File: src/rtl/fetch_pkg.sv
`default_nettype none
// ============================================================================
// Module : fetch_pkg
// Brief  : Shared state encoding and default halt opcode for the fetch unit.
// Rev    : 1.0
// ============================================================================
package fetch_pkg;

  typedef enum logic [1:0] {
    IDLE   = 2'b00,
    RUN    = 2'b01,
    HALTED = 2'b10
  } fetch_state_t;

  localparam logic [7:0] c_default_halt_opcode = 8'h00;

endpackage
`default_nettype wire

File: src/rtl/fetch_if.sv
`default_nettype none
// ============================================================================
// Module : fetch_if
// Brief  : Controller <-> fetch unit bus (control, program load, fetch outputs).
// Rev    : 1.0
// ============================================================================
interface fetch_if #(
  parameter int ADDR_WIDTH  = 3,
  parameter int INSTR_WIDTH = 8
);
  logic                   start;
  logic                   increment;
  logic                   jump;
  logic [ADDR_WIDTH-1:0]  jump_address;
  logic                   prog_we;
  logic [ADDR_WIDTH-1:0]  prog_addr;
  logic [INSTR_WIDTH-1:0] prog_data;
  logic [INSTR_WIDTH-1:0] instruction;
  logic [ADDR_WIDTH-1:0]  instruction_address;
  logic                   valid;
  logic                   halted;
  logic                   addr_error;

  modport master (
    output start, increment, jump, jump_address, prog_we, prog_addr, prog_data,
    input  instruction, instruction_address, valid, halted, addr_error
  );

  modport slave (
    input  start, increment, jump, jump_address, prog_we, prog_addr, prog_data,
    output instruction, instruction_address, valid, halted, addr_error
  );
endinterface
`default_nettype wire

File: src/rtl/instruction_memory.sv
`default_nettype none
// ============================================================================
// Module : instruction_memory
// Brief  : DEPTH x INSTR_WIDTH array, synchronous write, asynchronous read.
// Rev    : 1.0
// ============================================================================
module instruction_memory #(
  parameter int INSTR_WIDTH = 8,
  parameter int ADDR_WIDTH  = 3,
  parameter int DEPTH       = 8
) (
  input  wire logic                   clk,
  input  wire logic                   i_we,
  input  wire logic [ADDR_WIDTH-1:0]  i_waddr,
  input  wire logic [INSTR_WIDTH-1:0] i_wdata,
  input  wire logic [ADDR_WIDTH-1:0]  i_raddr,
  output      logic [INSTR_WIDTH-1:0] o_rdata
);
  localparam logic [ADDR_WIDTH:0] c_depth = (ADDR_WIDTH + 1)'(DEPTH);

  // Contents are deliberately not reset so a loaded program survives reset.
  logic [INSTR_WIDTH-1:0] r_mem [DEPTH];

  always_ff @(posedge clk) begin
    if (i_we) begin
      r_mem[i_waddr] <= i_wdata;
    end
  end

  assign o_rdata = ({1'b0, i_raddr} < c_depth) ? r_mem[i_raddr] : '0;
endmodule
`default_nettype wire

File: src/rtl/instruction_fetch_unit.sv
`default_nettype none
// ============================================================================
// Module : instruction_fetch_unit
// Brief  : Program counter FSM with loadable instruction memory, jump and halt.
// Rev    : 1.0
// ============================================================================
module instruction_fetch_unit
  import fetch_pkg::*;
#(
  parameter int INSTR_WIDTH = 8,
  parameter int ADDR_WIDTH  = 3,
  parameter int DEPTH       = 8,
  parameter int WRAP        = 1,
  parameter int HALT_EN     = 1,
  parameter logic [INSTR_WIDTH-1:0] HALT_OPCODE = INSTR_WIDTH'(c_default_halt_opcode)
) (
  input wire logic clock,
  input wire logic resetnot,
  fetch_if.slave   bus
);
  localparam logic [ADDR_WIDTH:0]   c_depth     = (ADDR_WIDTH + 1)'(DEPTH);
  localparam logic [ADDR_WIDTH-1:0] c_last_addr = ADDR_WIDTH'(DEPTH - 1);
  localparam bit                    c_wrap      = (WRAP != 0);
  localparam bit                    c_halt_en   = (HALT_EN != 0);

  fetch_state_t           r_state;
  logic [ADDR_WIDTH-1:0]  r_pc;
  logic                   r_valid;
  logic                   r_halted;
  logic                   r_addr_error;

  logic [INSTR_WIDTH-1:0] w_rdata;
  logic                   w_prog_in_range;
  logic                   w_jump_in_range;
  logic                   w_halt_hit;
  logic                   w_mem_we;

  assign w_prog_in_range = ({1'b0, bus.prog_addr} < c_depth);
  assign w_jump_in_range = ({1'b0, bus.jump_address} < c_depth);
  assign w_halt_hit      = c_halt_en && (w_rdata == HALT_OPCODE);
  assign w_mem_we        = bus.prog_we && (r_state != RUN) && w_prog_in_range;

  instruction_memory #(
    .INSTR_WIDTH (INSTR_WIDTH),
    .ADDR_WIDTH  (ADDR_WIDTH),
    .DEPTH       (DEPTH)
  ) u_mem (
    .clk     (clock),
    .i_we    (w_mem_we),
    .i_waddr (bus.prog_addr),
    .i_wdata (bus.prog_data),
    .i_raddr (r_pc),
    .o_rdata (w_rdata)
  );

  always_ff @(posedge clock or negedge resetnot) begin
    if (!resetnot) begin
      r_state      <= IDLE;
      r_pc         <= '0;
      r_valid      <= 1'b0;
      r_halted     <= 1'b0;
      r_addr_error <= 1'b0;
    end else begin
      case (r_state)
        RUN: begin
          // Halt check sees the word at the current pc, including the first RUN cycle.
          if (w_halt_hit) begin
            r_state  <= HALTED;
            r_valid  <= 1'b0;
            r_halted <= 1'b1;
          end else if (bus.jump) begin
            if (w_jump_in_range) begin
              r_pc <= bus.jump_address;
            end else begin
              r_addr_error <= 1'b1;
              r_state      <= HALTED;
              r_valid      <= 1'b0;
              r_halted     <= 1'b1;
            end
          end else if (bus.increment) begin
            if (r_pc != c_last_addr) begin
              r_pc <= r_pc + ADDR_WIDTH'(1);
            end else if (c_wrap) begin
              r_pc <= '0;
            end else begin
              r_state  <= HALTED;
              r_valid  <= 1'b0;
              r_halted <= 1'b1;
            end
          end
        end
        default: begin
          if (bus.prog_we && !w_prog_in_range) begin
            r_addr_error <= 1'b1;
          end
          if (bus.start) begin
            r_state  <= RUN;
            r_pc     <= '0;
            r_valid  <= 1'b1;
            r_halted <= 1'b0;
          end
        end
      endcase
    end
  end

  assign bus.instruction         = r_valid ? w_rdata : '0;
  assign bus.instruction_address = r_pc;
  assign bus.valid               = r_valid;
  assign bus.halted              = r_halted;
  assign bus.addr_error          = r_addr_error;
endmodule
`default_nettype wire

File: src/flat_wrapper.sv
// flat-port wrapper written by rule: the top's interface ports become plain ports
module instruction_fetch_unit_flat import fetch_pkg::*;
#(
  parameter int INSTR_WIDTH = 8,
  parameter int ADDR_WIDTH  = 3,
  parameter int DEPTH       = 8,
  parameter int WRAP        = 1,
  parameter int HALT_EN     = 1,
  parameter logic [INSTR_WIDTH-1:0] HALT_OPCODE = INSTR_WIDTH'(c_default_halt_opcode)
)
  (clock, resetnot, bus_start, bus_increment, bus_jump, bus_jump_address, bus_prog_we, bus_prog_addr, bus_prog_data, bus_instruction, bus_instruction_address, bus_valid, bus_halted, bus_addr_error);
  fetch_if #(.ADDR_WIDTH(ADDR_WIDTH), .INSTR_WIDTH(INSTR_WIDTH)) bus_i ();
  input wire logic clock;
  input wire logic resetnot;
  input wire logic [$bits(bus_i.start)-1:0] bus_start;
  input wire logic [$bits(bus_i.increment)-1:0] bus_increment;
  input wire logic [$bits(bus_i.jump)-1:0] bus_jump;
  input wire logic [$bits(bus_i.jump_address)-1:0] bus_jump_address;
  input wire logic [$bits(bus_i.prog_we)-1:0] bus_prog_we;
  input wire logic [$bits(bus_i.prog_addr)-1:0] bus_prog_addr;
  input wire logic [$bits(bus_i.prog_data)-1:0] bus_prog_data;
  output wire logic [$bits(bus_i.instruction)-1:0] bus_instruction;
  output wire logic [$bits(bus_i.instruction_address)-1:0] bus_instruction_address;
  output wire logic [$bits(bus_i.valid)-1:0] bus_valid;
  output wire logic [$bits(bus_i.halted)-1:0] bus_halted;
  output wire logic [$bits(bus_i.addr_error)-1:0] bus_addr_error;
  assign bus_i.start = bus_start;
  assign bus_i.increment = bus_increment;
  assign bus_i.jump = bus_jump;
  assign bus_i.jump_address = bus_jump_address;
  assign bus_i.prog_we = bus_prog_we;
  assign bus_i.prog_addr = bus_prog_addr;
  assign bus_i.prog_data = bus_prog_data;
  assign bus_instruction = bus_i.instruction;
  assign bus_instruction_address = bus_i.instruction_address;
  assign bus_valid = bus_i.valid;
  assign bus_halted = bus_i.halted;
  assign bus_addr_error = bus_i.addr_error;
  instruction_fetch_unit #(.INSTR_WIDTH(INSTR_WIDTH), .ADDR_WIDTH(ADDR_WIDTH), .DEPTH(DEPTH), .WRAP(WRAP), .HALT_EN(HALT_EN), .HALT_OPCODE(HALT_OPCODE)) u_core (.clock(clock), .resetnot(resetnot), .bus(bus_i));
endmodule
File: config.mk
export PLATFORM = ihp-sg13g2
export DESIGN_NAME = instruction_fetch_unit_flat
export DESIGN_NICKNAME = d
export VERILOG_FILES = /design/src/rtl/fetch_pkg.sv /design/src/rtl/fetch_if.sv /design/src/rtl/instruction_memory.sv /design/src/rtl/instruction_fetch_unit.sv /design/src/flat_wrapper.sv
export SDC_FILE = /design/constraint.sdc
export NUM_CORES = 1
export LEC_CHECK = 0
export BUFFER_PORTS_ARGS = -buffer_cell sg13g2_buf_2
export CAP_MARGIN = 25
export CELL_PAD_IN_SITES_DETAIL_PLACEMENT = 0
export CELL_PAD_IN_SITES_GLOBAL_PLACEMENT = 2
export CORE_ASPECT_RATIO = 1.4
export CORE_MARGIN = 25
export CORE_UTILIZATION = 35
export CTS_CLUSTER_DIAMETER = 100
export DETAILED_ROUTE_END_ITERATION = 10
export PLACE_DENSITY = 0.68
export SLEW_MARGIN = 20
export SYNTH_ARGS = -nofsm -noshare
export SYNTH_HDL_FRONTEND = slang
export SYNTH_SLANG_ARGS = --single-unit
File: constraint.sdc
create_clock -name clock -period 2.74 [get_ports clock]
set_clock_uncertainty 0.15 [all_clocks]
set_input_delay 0.137 -clock clock [delete_from_list [all_inputs] [get_ports clock]]
set_output_delay 0.137 -clock clock [all_outputs]
set_load 0.005 [all_outputs]
After elaboration in Yosys (flattened, before gate mapping)
Memory sizes are Yosys's and may differ from the RTL's.
Index checks and enable logic that the tools add are counted.
- bits in registers: 7
- word-level logic and storage cells: 35
- input port bits: 20
- memory bits (writable): 64
- memories: 1
- output and inout port bits: 14
- memories (memory ; depth ; width ; rd ports ; clocked after memory_dff ; write ports ; line ; text):
    u_core.u_mem.r_mem ; 8 ; 8 ; 1 ; 0 ; 1 ; instruction_memory.sv:22 ; logic [INSTR_WIDTH-1:0] r_mem [DEPTH];
- reduce and logical (&&, ||, !) cells: 5
- add/subtract/negate cells: 1
- equality and inequality tests: 6
- multiplexer cells: 18
- operator list (cell ; number):
    2-to-1 mux 3 bit ; 6
    zero test 8 bit ; 1
    2-to-1 mux 1 bit ; 8
    2-to-1 mux 8 bit ; 1
    2-to-1 mux 2 bit ; 3
    inequality test 3 bit (second input constant) ; 2
    inequality test 2 x 1 -> 1 bit (second input constant) ; 2
    adder 3 x 1 -> 3 bit (second input constant) ; 1
    AND reduction 3 bit ; 1
    == test 2 x 1 -> 1 bit (second input constant) ; 1
    inequality test 2 bit (second input constant) ; 1
    AND reduction 2 bit ; 1
    nonzero test 2 bit ; 1
    logical AND 1 bit ; 1

Logic depth before layout (Yosys ltp)
Gate-level depths: netlist of the first run.
- depth after elaboration: 6
- gate-level depth with buffers: 8

By module
A second synthesis of the first run with hierarchy kept.
- cell total of the unflattened synthesis: 219
- area, all modules: 6005.7 µm²
- by module, submodules not included (module ; cells each ; sequential area each (µm²) ; area each (µm²) ; instances):
    instruction_memory ; 175 ; 3135.3 ; 5370.6 ; 1
    instruction_fetch_unit ; 44 ; 244.9 ; 635.0 ; 1

Worst setup path after synthesis of the first run
OpenSTA, ideal clock, no wires.
- kind: register to register
- start point: register u_core.r_pc[0] (netlist: u_core.bus.instruction_address[0])
- end point: register u_core.r_pc[1] (netlist: u_core.bus.instruction_address[1])
- arrival time: 1311 ps
- path buffers: 1
- setup slack: 1157 ps
- clock period less this slack: 1583 ps
- data required time: 2467 ps
- cell stages (with the launch flop): 8
- path through: dfrbpq_1 buf_16 mux4_1 mux2_1 or4_1 nor4_2 nand2b_1 o21ai_1
- longest elaborated chain between the ends: 6
- elaborated cells on any way between the ends: 11
- ends and longest elaborated chain (item ; line ; text):
    start: declaration ; instruction_fetch_unit.sv:27 ; logic [ADDR_WIDTH-1:0] r_pc;
    start signal: assignment ; instruction_fetch_unit.sv:73 ; r_pc <= bus.jump_address;
    start signal: assignment ; instruction_fetch_unit.sv:82 ; r_pc <= r_pc + ADDR_WIDTH'(1);
    adder 3 x 1 -> 3 bit or inequality test 3 bit (tied branches) ; instruction_fetch_unit.sv:82, instruction_fetch_unit.sv:81 ;
    2-to-1 mux 3 bit ; instruction_fetch_unit.sv:81 ; if (r_pc != c_last_addr) begin
    2-to-1 mux 3 bit ; instruction_fetch_unit.sv:80 ; end else if (bus.increment) begin
    2-to-1 mux 3 bit ; instruction_fetch_unit.sv:71 ; end else if (bus.jump) begin
    2-to-1 mux 3 bit ; instruction_fetch_unit.sv:67 ; if (w_halt_hit) begin
    2-to-1 mux 3 bit ; instruction_fetch_unit.sv:64 ; case (r_state)
Parallel ways exist; a longest one is shown, timed or not. The select of a mux whose other input is x is not followed.
A chain may end at the register's enable or synchronous reset.

Final worst setup path of the first run
Same ends and word-level chain as after synthesis.

==> results of run 1 <==
power groups by stage:
stage / Clock [W] / Combinational, W / Sequential, W
final: 0.00124 / 0.00112 / 0.00217
after floorplan: 0 / 0.000919 / 0.00210
after detailed placement: 0 / 0.00110 / 0.00219
after global placement: 0 / 0.00111 / 0.00219
after global routing: 0.00130 / 0.00123 / 0.00221
after CTS: 0.00126 / 0.00114 / 0.00218
flip-flops by register name, summed over array words and instances (netlist names):
name and flops:
u_core.u_mem.r_mem 64, u_core.bus.instruction_address 3, u_core.bus.halted 1, u_core.r_state 1
routing by layer:
| layer | GRT usage, % | vias to the layer above |
|---|---|---|
| Metal4 | 0 | 0 |
| Metal3 | 8.04 | 11 |
| Metal5 | 0 | - |
| Metal1 | - | 1079 |
| Metal2 | 11.3 | 892 |
synth_stat cells:
| master | instances |
|---|---|
| dfrbpq_1 | 69 |
| mux2_1 | 66 |
| mux4_1 | 16 |
| and2_1 | 9 |
| nor2_1 | 9 |
| buf_1 | 7 |
| mux2_2 | 6 |
| nand2b_1 | 6 |
| o21ai_1 | 6 |
| a21oi_1 | 4 |
| buf_8 | 4 |
| buf_4 | 2 |
| inv_1 | 2 |
| nand3_1 | 2 |
| nand4_1 | 2 |
| nor3_2 | 2 |
| buf_16 | 1 |
| nand2_1 | 1 |
| nor2b_1 | 1 |
| nor4_2 | 1 |
| or3_2 | 1 |
| or4_1 | 1 |
| tiehi | 1 |
| tielo | 1 |
| xnor2_1 | 1 |
| xor2_1 | 1 |
final timing paths:
path | startpoint | endpoint | slack [ns]
min reg2reg | u_core.u_mem.r_mem[2][5] | u_core.u_mem.r_mem[2][5] | 0.16
max reg2reg | u_core.bus.instruction_address[0] | u_core.bus.instruction_address[1] | 0.74
max | u_core.bus.instruction_address[0] | u_core.bus.instruction_address[1] | 0.74
min in group asynchronous | resetnot | u_core.bus.instruction_address[1] | 0.28
min | bus_increment | u_core.bus.instruction_address[0] | 0.05
max in group asynchronous | resetnot | u_core.r_state[0] | 2.14
cell families (layout without fill, tap and decap cells):
group / after synthesis / after routing / synth area share [%]
mux: 88 / 88 / 32.0
flops: 69 / 69 / 56.2
simple gates: 35 / 35 / 5.67
buf+inv: 16 / 88 / 3.83
compound gates: 10 / 10 / 1.51
other cells: 2 / 65 / 0.241
xor+xnor: 2 / 2 / 0.483
per-stage QoR:
stage | hold slack, ns | utilization [%]
CTS | 0.0342 | 46.2
finish | 0.0489 | 46.2
detailed placement | 0.158 | 39.8
global route | 0.0727 | 46.2
global placement | 0.152 | 39.8
floorplan | 0.0840 | -
area by class of cell:
type	count	area [um2]
clock inverter	11	59.9
timing repair buffer	58	624
clock buffer	17	749
multi-input combinational	135	2390
fill	935	8940
inverter	2	10.9
sequential	69	3380
tie	65	472
worst max-delay path, cell delays in order (launching register included):
cell	delay, ns
dfrbpq_1	0.24
buf_1	0.33
mux4_1	0.32
mux2_1	0.14
or4_1	0.23
nor4_2	0.24
nand2b_1	0.16
o21ai_1	0.07
==> summary.txt, run 1 <==
Detailed routing
  – WL/cell: 30.5 um
  – DRT Metal2 WL: ~5700 um
  – Post-route ant nets: 0
  – Top Metal Used: Metal4
  – Remaining DRCs: 0
  – Final wirelength: approximately 11,000 um
  – First DRT Iteration DRCs: 65
  – Drt via density: ~5.6
  – DRT Pass-1 Iters: 4
  – Via count: approximately 2,000
  – Metal3 wire length: 5100 um
  – Metal4 WL: 135 um

Clocking
  – Clk root buf: buf_8
  – Clock Path Buffers: 2
  – Clk Latency, worst-skew pair: just under 0.3 ns
  – H-tree Lvls: 4
  – Clock buffer count from CTS: 17
  – CTS tree: done
  – Setup Buffers After CTS: 0
  – CTS resizes: 0
  – Clock sinks: 69
  – CTS clk-pin slew, worst paths: approximately 0.03 ns
  – CTS hold repair buffers: 16

Timing
  – Fin Setup TNS: 0 ns
  – Worst Tran Pin Value: 0.887 ns
  – F_max: about 500 MHz
  – Slew Limit Headroom: between 60 and 70%
  – Max-fanout violation count: 1
  – Hold Fails Final Rpt: 0
  – Period utilization: between 70% and 80%
  – Unrepaired setup endpoints after global routing: false
  – Setup violators final: 0
  – Clock period minus worst slack: 2.00 ns
  – Max Slew Vio Count: 0
  – Final WS setup: roughly 0.74 ns

Placed design
  – Place WS: 0.728 ns
  – GPL Wtd Cong: around 0.54
  – Placed Cells: approximately 310
  – # port buffers: 32
  – Dpl cell area: approximately 6600 um2
  – DP Wirelength: about 7700 um

Synthesis
  – Area share of the largest cell type after synthesis: a little under three fifths
  – Syn_area_per_cell: approximately 27 um2
  – Seq/Total Area, Yosys: between 50% and 60%
  – Top post-synthesis cells by area: dfrbpq_1 (56%), mux2_1 (20%), mux4_1 (10%)
  – Largest area contributor in the netlist: dfrbpq_1
  – Ys Warns: 1
  – Post-Synthesis Cell Area: approximately 6000 um2
  – Gate Count Post-Synth: between 200 and 250
  – Synthesized flop and latch total: 69
  – Unique masters post-synth: 26

Floorplan
  – Die Y-Extent: slightly above 200 um
  – # IOs: 34
  – Die area: roughly 33,000 um2
  – Initial Util: 36.2%
  – Tap Count: 0
  – Die Width: 161 um
  – Area of the core: around 17,000 um2
  – Std-Cell Rows: 40

Critical path
  – Startpoint types: register
  – Critical path class: reg -> reg
  – Critical Path RT: between 2 and 3 ns
  – Worst R2R Path Depth: 7
  – Crit-path max FO: 8
  – Crit path DAT: between 2 and 2.5 ns
  – Setup crit end kind: register

Final layout
  – Antenna cells: 0
  – Non-Filler Cell Area, Final: a little under 8000 um2
  – Most frequent cells in the layout: dfrbpq_1 (69), mux2_1 (66), tiehi (64)
  – Commonest non-fill, non-tap cell in the layout: dfrbpq_1
  – Layout area overhead: 27.8%
  – Fin nets: around 370
  – Share of cells above drive strength 1: 16.5%
  – Non-Filler Instances: between 300 and 400

Power
  – Total power: about 0.0045 W
  – Pwr per Cell Area: 590 nW/um2
  – Maximum VDD drop: about 4600 uV
  – Clk pwr share: between 20% and 30%
  – Switching pwr: between 0.0009 and 0.001 W
  – Sequential power share: 47.8%
  – Leakage: 617 nW
  – Sw frac: approximately a fifth
  – P_int: around 0.0036 W
  – Logic pwr share: 24.7%

Run
  – Max-cap violations: 0

Global routing
  – First-pass GRT wire length: 16,500 um
  – Grt ovf: 0
  – Tot GR Track Use: around 4.8%
  – Initial antenna violation count: 0
  – Vias in the first global route: between 2,000 and 2,500
  – Largest net degree at the start of global routing: 17

Min path
  – Hold depth: 5
  – Min-Delay Path Class: in -> reg

Outcome
  – Failing checks: fanout limit
  – Status: finished, violations left
No activity file was read; power rests on OpenSTA's default activity.
==> run 2, diff against run 1 <==
clock period = 1.88 ns   (was 2.74 ns; I/O delays follow)
==> summary.txt, run 2 (same netlist as run 1, synthesis figures left out) <==
Outcome
  – Status: finished, violations left (unchanged)
  – Failing checks: fanout limit (unchanged)

Floorplan
  – Initial Util: 36.2% (unchanged)
  – Std-Cell Rows: 40 (unchanged)
  – # IOs: 34 (unchanged)
  – Tap Count: 0 (unchanged)
  – Die area: 33,000 um2 (unchanged)
  – Die Width: 161 um (unchanged)
  – Area of the core: 16,600 um2 (unchanged)
  – Die Y-Extent: 205 um (unchanged)

Timing
  – Slew Limit Headroom: 69.7% (was 64.6%)
  – Final WS setup: 0.127 ns (was 0.737 ns)
  – Fin Setup TNS: 0 ns (unchanged)
  – F_max: 571 MHz (was 499 MHz)
  – Unrepaired setup endpoints after global routing: false (unchanged)
  – Worst Tran Pin Value: 0.760 ns (was 0.887 ns)
  – Hold Fails Final Rpt: 0 (unchanged)
  – Max-fanout violation count: 1 (unchanged)
  – Period utilization: 93.2% (was 73.1%)
  – Setup violators final: 0 (unchanged)
  – Clock period minus worst slack: 1.75 ns (was 2.00 ns)
  – Max Slew Vio Count: 0 (unchanged)

Run
  – Max-cap violations: 0 (unchanged)

Critical path
  – R2r setup slk: 0.13 ns (was 0.74 ns)
  – Reg2Reg Launch Point: u_core.bus.instruction_address[0] (unchanged)
  – Setup crit end: u_core.bus.instruction_address[2] (was u_core.bus.instruction_address[1])
  – Slowest-stage cell, CP: or4_1 (was buf_1)
  – Startpoint types: register (unchanged)
  – Stages on worst setup path: 8 (was 7)
  – Largest delay share family, worst path: simple AND/OR/NAND/NOR gates (unchanged)
  – Top cell by count, worst path: o21ai_1
  – Worst path bufs/invs: 2 (was 1)
  – CP max stage delay: 0.25 ns (was 0.33 ns)
  – Crit-path max FO: 8 (unchanged)
  – Worst path cell trace: buf_8 -> mux4_1 -> mux2_1 -> or4_1 -> nor4_2 -> buf_1 -> o21ai_1 -> o21ai_1 (was buf_1 -> mux4_1 -> mux2_1 -> or4_1 -> nor4_2 -> nand2b_1 -> o21ai_1)
  – Setup crit end kind: register (unchanged)
  – Critical Path RT: 1.89 ns (was 2.76 ns)
  – Critical path class: reg -> reg (unchanged)
  – CP Launch Point: u_core.bus.instruction_address[0] (unchanged)
  – Worst R2R Path Depth: 8 (was 7)
  – R2R Path End: u_core.bus.instruction_address[2] (was u_core.bus.instruction_address[1])
  – Crit path DAT: 1.76 ns (was 2.03 ns)

Global routing
  – Vias in the first global route: 2,271 (was 2,269)
  – Grt ovf: 0 (unchanged)
  – Initial antenna violation count: 0 (unchanged)
  – Tot GR Track Use: 4.98% (was 4.75%)
  – First-pass GRT wire length: 16,900 um (was 16,500 um)
  – Largest net degree at the start of global routing: 17 (unchanged)

Clocking
  – Setup Buffers After CTS: 0 (unchanged)
  – H-tree Lvls: 4 (unchanged)
  – CTS clk-pin slew, worst paths: 0.03 ns (about the same)
  – Clk root buf: buf_8 (unchanged)
  – Clock sinks: 69 (unchanged)
  – Clk Latency, worst-skew pair: 0.30 ns (was 0.29 ns)
  – Clock buffer count from CTS: 17 (unchanged)
  – Clock Path Buffers: 2 (unchanged)
  – CTS tree: done (unchanged)

Final layout
  – Fin nets: 373 (was 368)
  – Most frequent cells in the layout: dfrbpq_1 (68), mux2_1 (66), tiehi (64) (was dfrbpq_1 (69), mux2_1 (66), tiehi (64))
  – Non-Filler Cell Area, Final: 7790 um2 (was 7680 um2)
  – Commonest non-fill, non-tap cell in the layout: dfrbpq_1 (unchanged)
  – Top reg by flops: u_core.u_mem.r_mem (unchanged)
  – Share of cells above drive strength 1: 19.1% (was 16.5%)
  – Number of flip-flops in the largest register: 64 (unchanged)
  – Antenna cells: 0 (unchanged)
  – Layout area overhead: 29.6% (was 27.8%)
  – Fillers: 926 (was 935)
  – Fin util: 46.9% (was 46.2%)

Detailed routing
  – Via count: 2,017 (was 1,982)
  – First DRT Iteration DRCs: 82 (was 65)
  – Post-route ant nets: 0 (unchanged)
  – Remaining DRCs: 0 (unchanged)
  – DRT Pass-1 Iters: 4 (unchanged)
  – Final wirelength: 11,200 um (was 10,900 um)
  – WL/cell: 31.1 um (was 30.5 um)
  – Drt via density: 5.57 (was 5.55)

Power
  – Switching pwr: 0.00137 W (was 0.000919 W)
  – Sw frac: 20.4% (was 20.3%)
  – P_int: 0.00532 W (was 0.00362 W)
  – Pwr per Cell Area: 859 nW/um2 (was 590 nW/um2)
  – Sequential power share: 47.3% (was 47.8%)
  – Maximum VDD drop: 6950 uV (was 4650 uV)
  – Leakage: 614 nW (was 617 nW)
  – Clk pwr share: 27.2% (was 27.4%)
  – Logic pwr share: 25.6% (was 24.7%)

Placed design
  – Dpl cell area: 6700 um2 (was 6610 um2)
  – Place WS: 0.0798 ns (was 0.728 ns)
  – DP Wirelength: 7980 um (was 7670 um)
  – GPL Wtd Cong: 0.546 (was 0.542)
  – # port buffers: 32 (unchanged)

Min path
  – Min-Delay Path Class: in -> reg (unchanged)
## run 2: changes by cell type in the layout (fill, tap and decap cells not counted), sizes merged
cell,before,now
dlygate4sd3,16,17
buf,59,63
## run 2: worst register-to-register path, delay by kind of cell, from the launching register on
kind	cells	stage delay (ns)
AND/OR/NAND/NOR	2	0.45
multiplexers	2	0.39
buffers and inverters	2	0.27
flip-flops	1	0.22
AO/OA/AOI/OAI	2	0.14
## run 2: metrics by stage
step,cells,hold WS [ns],power (W)
final,362,0.0352,0.00669
after global routing,362,0.0287,0.00701
after CTS,362,0.0205,0.00677
after detailed placement,317,0.141,0.00488
after global placement,317,0.140,0.00487
after floorplan,285,0.0410,0.00440
## run 2: worst min-delay path by stage
stage | start | end | cells past startpoint
after global routing | bus_jump | u_core.bus.instruction_address[1] | 5
after CTS | bus_jump | u_core.bus.instruction_address[0] | 5
after floorplan | resetnot | u_core.bus.halted | 0
after detailed placement | bus_start | u_core.r_state[0] | 3
after global placement | bus_start | u_core.r_state[0] | 3
final | bus_jump | u_core.bus.instruction_address[0] | 5
## run 2: area by class of cell
cell class	count	area, um2	share of cell area [%]
clock buffers	17	749	9.62
clock inverters	11	59.9	0.769
inverters	2	10.9	0.140
multi-input cells	135	2390	30.6
flip-flops and latches	69	3380	43.4
tie cells	65	472	6.05
repair buffers	63	729	9.36
## run 2: timing repair
item / 4_1_cts / 5_1_grt
endpoints found under the hold margin: 74 / 0
resized for setup: 0 / 1
hold buffers: 17 / 0
endpoints found under the setup margin: 0 / 3
## run 2: metal layers
metal / GRT usage (%) / vias up / part of all wire, % / wire length, um
Metal1: - / 1089 / - / -
Metal2: 12.4 / 911 / 52 / 5810
Metal3: 7.99 / 17 / 47 / 5270
Metal4: 0 / 0 / 1.5 / 171
Metal5: 0 / - / 0 / 0
## run 2: power by group through the flow
stage	clock network (W)	logic (W)	registers, W
floorplan	0	0.00134	0.00306
global placement	0	0.00169	0.00319
detailed placement	0	0.00169	0.00319
CTS	0.00185	0.00175	0.00317
global route	0.00191	0.00188	0.00322
finish	0.00182	0.00171	0.00316
==> run 3, diff against run 2 <==
RECOVER_POWER = 25   (was not set)
==> summary.txt, run 3 (same netlist as run 1, synthesis figures left out) <==
Outcome
  – Status: finished, violations left (unchanged)
  – Failing checks: fanout limit (unchanged)

Timing
  – Fin Hold WS: 0.0345 ns (was 0.0352 ns)
  – Fin Setup TNS: 0 ns (unchanged)
  – Setup violators final: 0 (unchanged)
  – Slew Limit Headroom: 69.4% (was 69.7%)
  – Max-fanout violation count: 1 (unchanged)
  – Period utilization: 93.2% (about the same)
  – Max Slew Vio Count: 0 (unchanged)
  – Unrepaired setup endpoints after global routing: false (unchanged)
  – Hold Fails Final Rpt: 0 (unchanged)
  – Final WS setup: 0.129 ns (was 0.127 ns)
  – F_max: 571 MHz (about the same)
  – Clock period minus worst slack: 1.75 ns (about the same)
  – Worst Tran Pin Value: 0.768 ns (was 0.760 ns)

Clocking
  – Clock Path Buffers: 2 (unchanged)
  – CTS clk-pin slew, worst paths: 0.03 ns (about the same)
  – Clk Latency, worst-skew pair: 0.30 ns (about the same)
  – Clock sinks: 69 (unchanged)
  – Clk root buf: buf_8 (unchanged)
  – H-tree Lvls: 4 (unchanged)
  – CTS tree: done (unchanged)
  – Setup Buffers After CTS: 0 (unchanged)
  – Clock buffer count from CTS: 17 (unchanged)

Detailed routing
  – WL/cell: 31.0 um (was 31.1 um)
  – First DRT Iteration DRCs: 91 (was 82)
  – Drt via density: 5.55 (was 5.57)
  – Remaining DRCs: 0 (unchanged)
  – DRT Pass-1 Iters: 4 (unchanged)
  – Final wirelength: 11,200 um (about the same)
  – Via count: 2,008 (was 2,017)
  – Metal3 wire length: 5210 um (was 5270 um)
  – Post-route ant nets: 0 (unchanged)
  – Metal4 WL: 120 um (was 171 um)
  – DRT Metal2 WL: 5900 um (was 5810 um)

Floorplan
  – Tap Count: 0 (unchanged)
  – Die Y-Extent: 205 um (unchanged)
  – Die area: 33,000 um2 (unchanged)
  – Std-Cell Rows: 40 (unchanged)
  – Area of the core: 16,600 um2 (unchanged)
  – Initial Util: 36.2% (unchanged)
  – Die Width: 161 um (unchanged)
  – # IOs: 34 (unchanged)

Critical path
  – R2r setup slk: 0.13 ns (about the same)
  – Slowest-stage cell, CP: or4_1 (unchanged)
  – Worst R2R Path Depth: 8 (unchanged)
  – Setup crit end kind: register (unchanged)
  – CP max stage delay: 0.25 ns (about the same)
  – Top cell by count, worst path: o21ai_1 (unchanged)
  – Crit path DAT: 1.76 ns (about the same)
  – Worst path bufs/invs: 2 (unchanged)
  – Startpoint types: register (unchanged)
  – Worst path cell trace: buf_8 -> mux4_1 -> mux2_1 -> or4_1 -> nor4_2 -> buf_1 -> o21ai_1 -> o21ai_1 (unchanged)
  – R2R Path End: u_core.bus.instruction_address[2] (unchanged)
  – Critical Path RT: 1.89 ns (about the same)
  – Largest delay share family, worst path: simple AND/OR/NAND/NOR gates (unchanged)
  – Critical path class: reg -> reg (unchanged)
  – Crit-path max FO: 8 (unchanged)
  – Reg2Reg Launch Point: u_core.bus.instruction_address[0] (unchanged)

Min path
  – Min-Delay Path Class: in -> reg (unchanged)
  – Worst Hold End: u_core.bus.instruction_address[0] (unchanged)
  – Hold depth: 5 (unchanged)
  – Min-delay src: bus_jump (unchanged)

Final layout
  – Commonest non-fill, non-tap cell in the layout: dfrbpq_1 (unchanged)
  – Top reg by flops: u_core.u_mem.r_mem (unchanged)
  – Fillers: 931 (was 926)
  – Share of cells above drive strength 1: 16.6% (was 19.1%)
  – Fin util: 46.7% (was 46.9%)
  – Multi-input logic area: 2370 um2 (was 2390 um2)
  – Antenna cells: 0 (unchanged)
  – Number of flip-flops in the largest register: 64 (unchanged)
  – Most frequent cells in the layout: dfrbpq_1 (68), mux2_1 (66), tiehi (64) (unchanged)
  – Layout area overhead: 29.1% (was 29.6%)
  – Fin nets: 373 (unchanged)
  – FF/Latch Area: 3380 um2 (unchanged)

Global routing
  – Vias in the first global route: 2,271 (unchanged)
  – First-pass GRT wire length: 16,900 um (unchanged)
  – Largest net degree at the start of global routing: 17 (unchanged)
  – Tot GR Track Use: 4.98% (unchanged)
  – Initial antenna violation count: 0 (unchanged)
  – Grt ovf: 0 (unchanged)

Power
  – Sw frac: 20.4% (about the same)
  – Total power: 0.00668 W (was 0.00669 W)
  – Clk pwr share: 27.2% (about the same)
  – P_int: 0.00532 W (about the same)
  – Logic pwr share: 25.5% (was 25.6%)
  – Maximum VDD drop: 6930 uV (was 6950 uV)
  – Switching pwr: 0.00136 W (was 0.00137 W)
  – Sequential power share: 47.3% (about the same)
  – Leakage: 614 nW (about the same)
  – Pwr per Cell Area: 861 nW/um2 (was 859 nW/um2)

Placed design
  – # port buffers: 32 (unchanged)
  – GPL Wtd Cong: 0.546 (unchanged)
  – Place WS: 0.0798 ns (unchanged)
  – DP Wirelength: 7980 um (unchanged)

Run
  – Max-cap violations: 0 (unchanged)
run 3: worst max-delay path by stage:
stage                                            startpoint                           endpoint  cells past startpoint
after detailed placement  u_core.bus.instruction_address[2]  u_core.bus.instruction_address[1]                      8
after floorplan           u_core.bus.instruction_address[0]  u_core.bus.instruction_address[1]                      7
final                     u_core.bus.instruction_address[0]  u_core.bus.instruction_address[2]                      8
after CTS                 u_core.bus.instruction_address[2]  u_core.bus.instruction_address[2]                      8
after global placement    u_core.bus.instruction_address[2]  u_core.bus.instruction_address[2]                      8
after global routing      u_core.bus.instruction_address[0]  u_core.bus.instruction_address[2]                      8
run 3: through the flow:
stage               instance area (um2)  instances
CTS                                7790        362
global placement                   6700        317
detailed placement                 6700        317
finish                             7760        362
floorplan                          6470        285
global route                       7760        362
run 3: layout make-up:
cell class | instances | share of cell area [%]
Sequential cell | 69 | 43.6
Multi-Input combinational cell | 135 | 30.6
Clock buffer | 17 | 9.65
Timing Repair Buffer | 63 | 9.23
Tie cell | 65 | 6.08
Clock inverter | 11 | 0.771
Inverter | 2 | 0.140
run 3: metal layers:
layer   vias up  part of all wire, %  GRT usage (%)
Metal1     1094                    -              -
Metal2      901                   53           12.4
Metal3       13                   46           7.99
Metal4        0                  1.1              0
Metal5        -                    0              0
run 3: worst register-to-register path: stages (launching register included):
cell      delay [ns]
dfrbpq_1        0.22
buf_8           0.13
mux4_1          0.24
mux2_1          0.15
or4_1           0.25
nor4_2          0.20
buf_1           0.14
o21ai_1         0.08
o21ai_1         0.06
run 3: power by group through the flow:
stage	clock (W)	sequential, W	combinational (W)
after CTS	0.00185	0.00317	0.00175
after global placement	0	0.00319	0.00169
after global routing	0.00191	0.00322	0.00187
after floorplan	0	0.00306	0.00134
final	0.00182	0.00316	0.00171
after detailed placement	0	0.00319	0.00169
run 3: what timing repair did:
action,CTS,global route
setup endpoints to repair,0,3
gates resized for setup,0,1
hold buffers,17,0
endpoints found under the hold margin,74,0
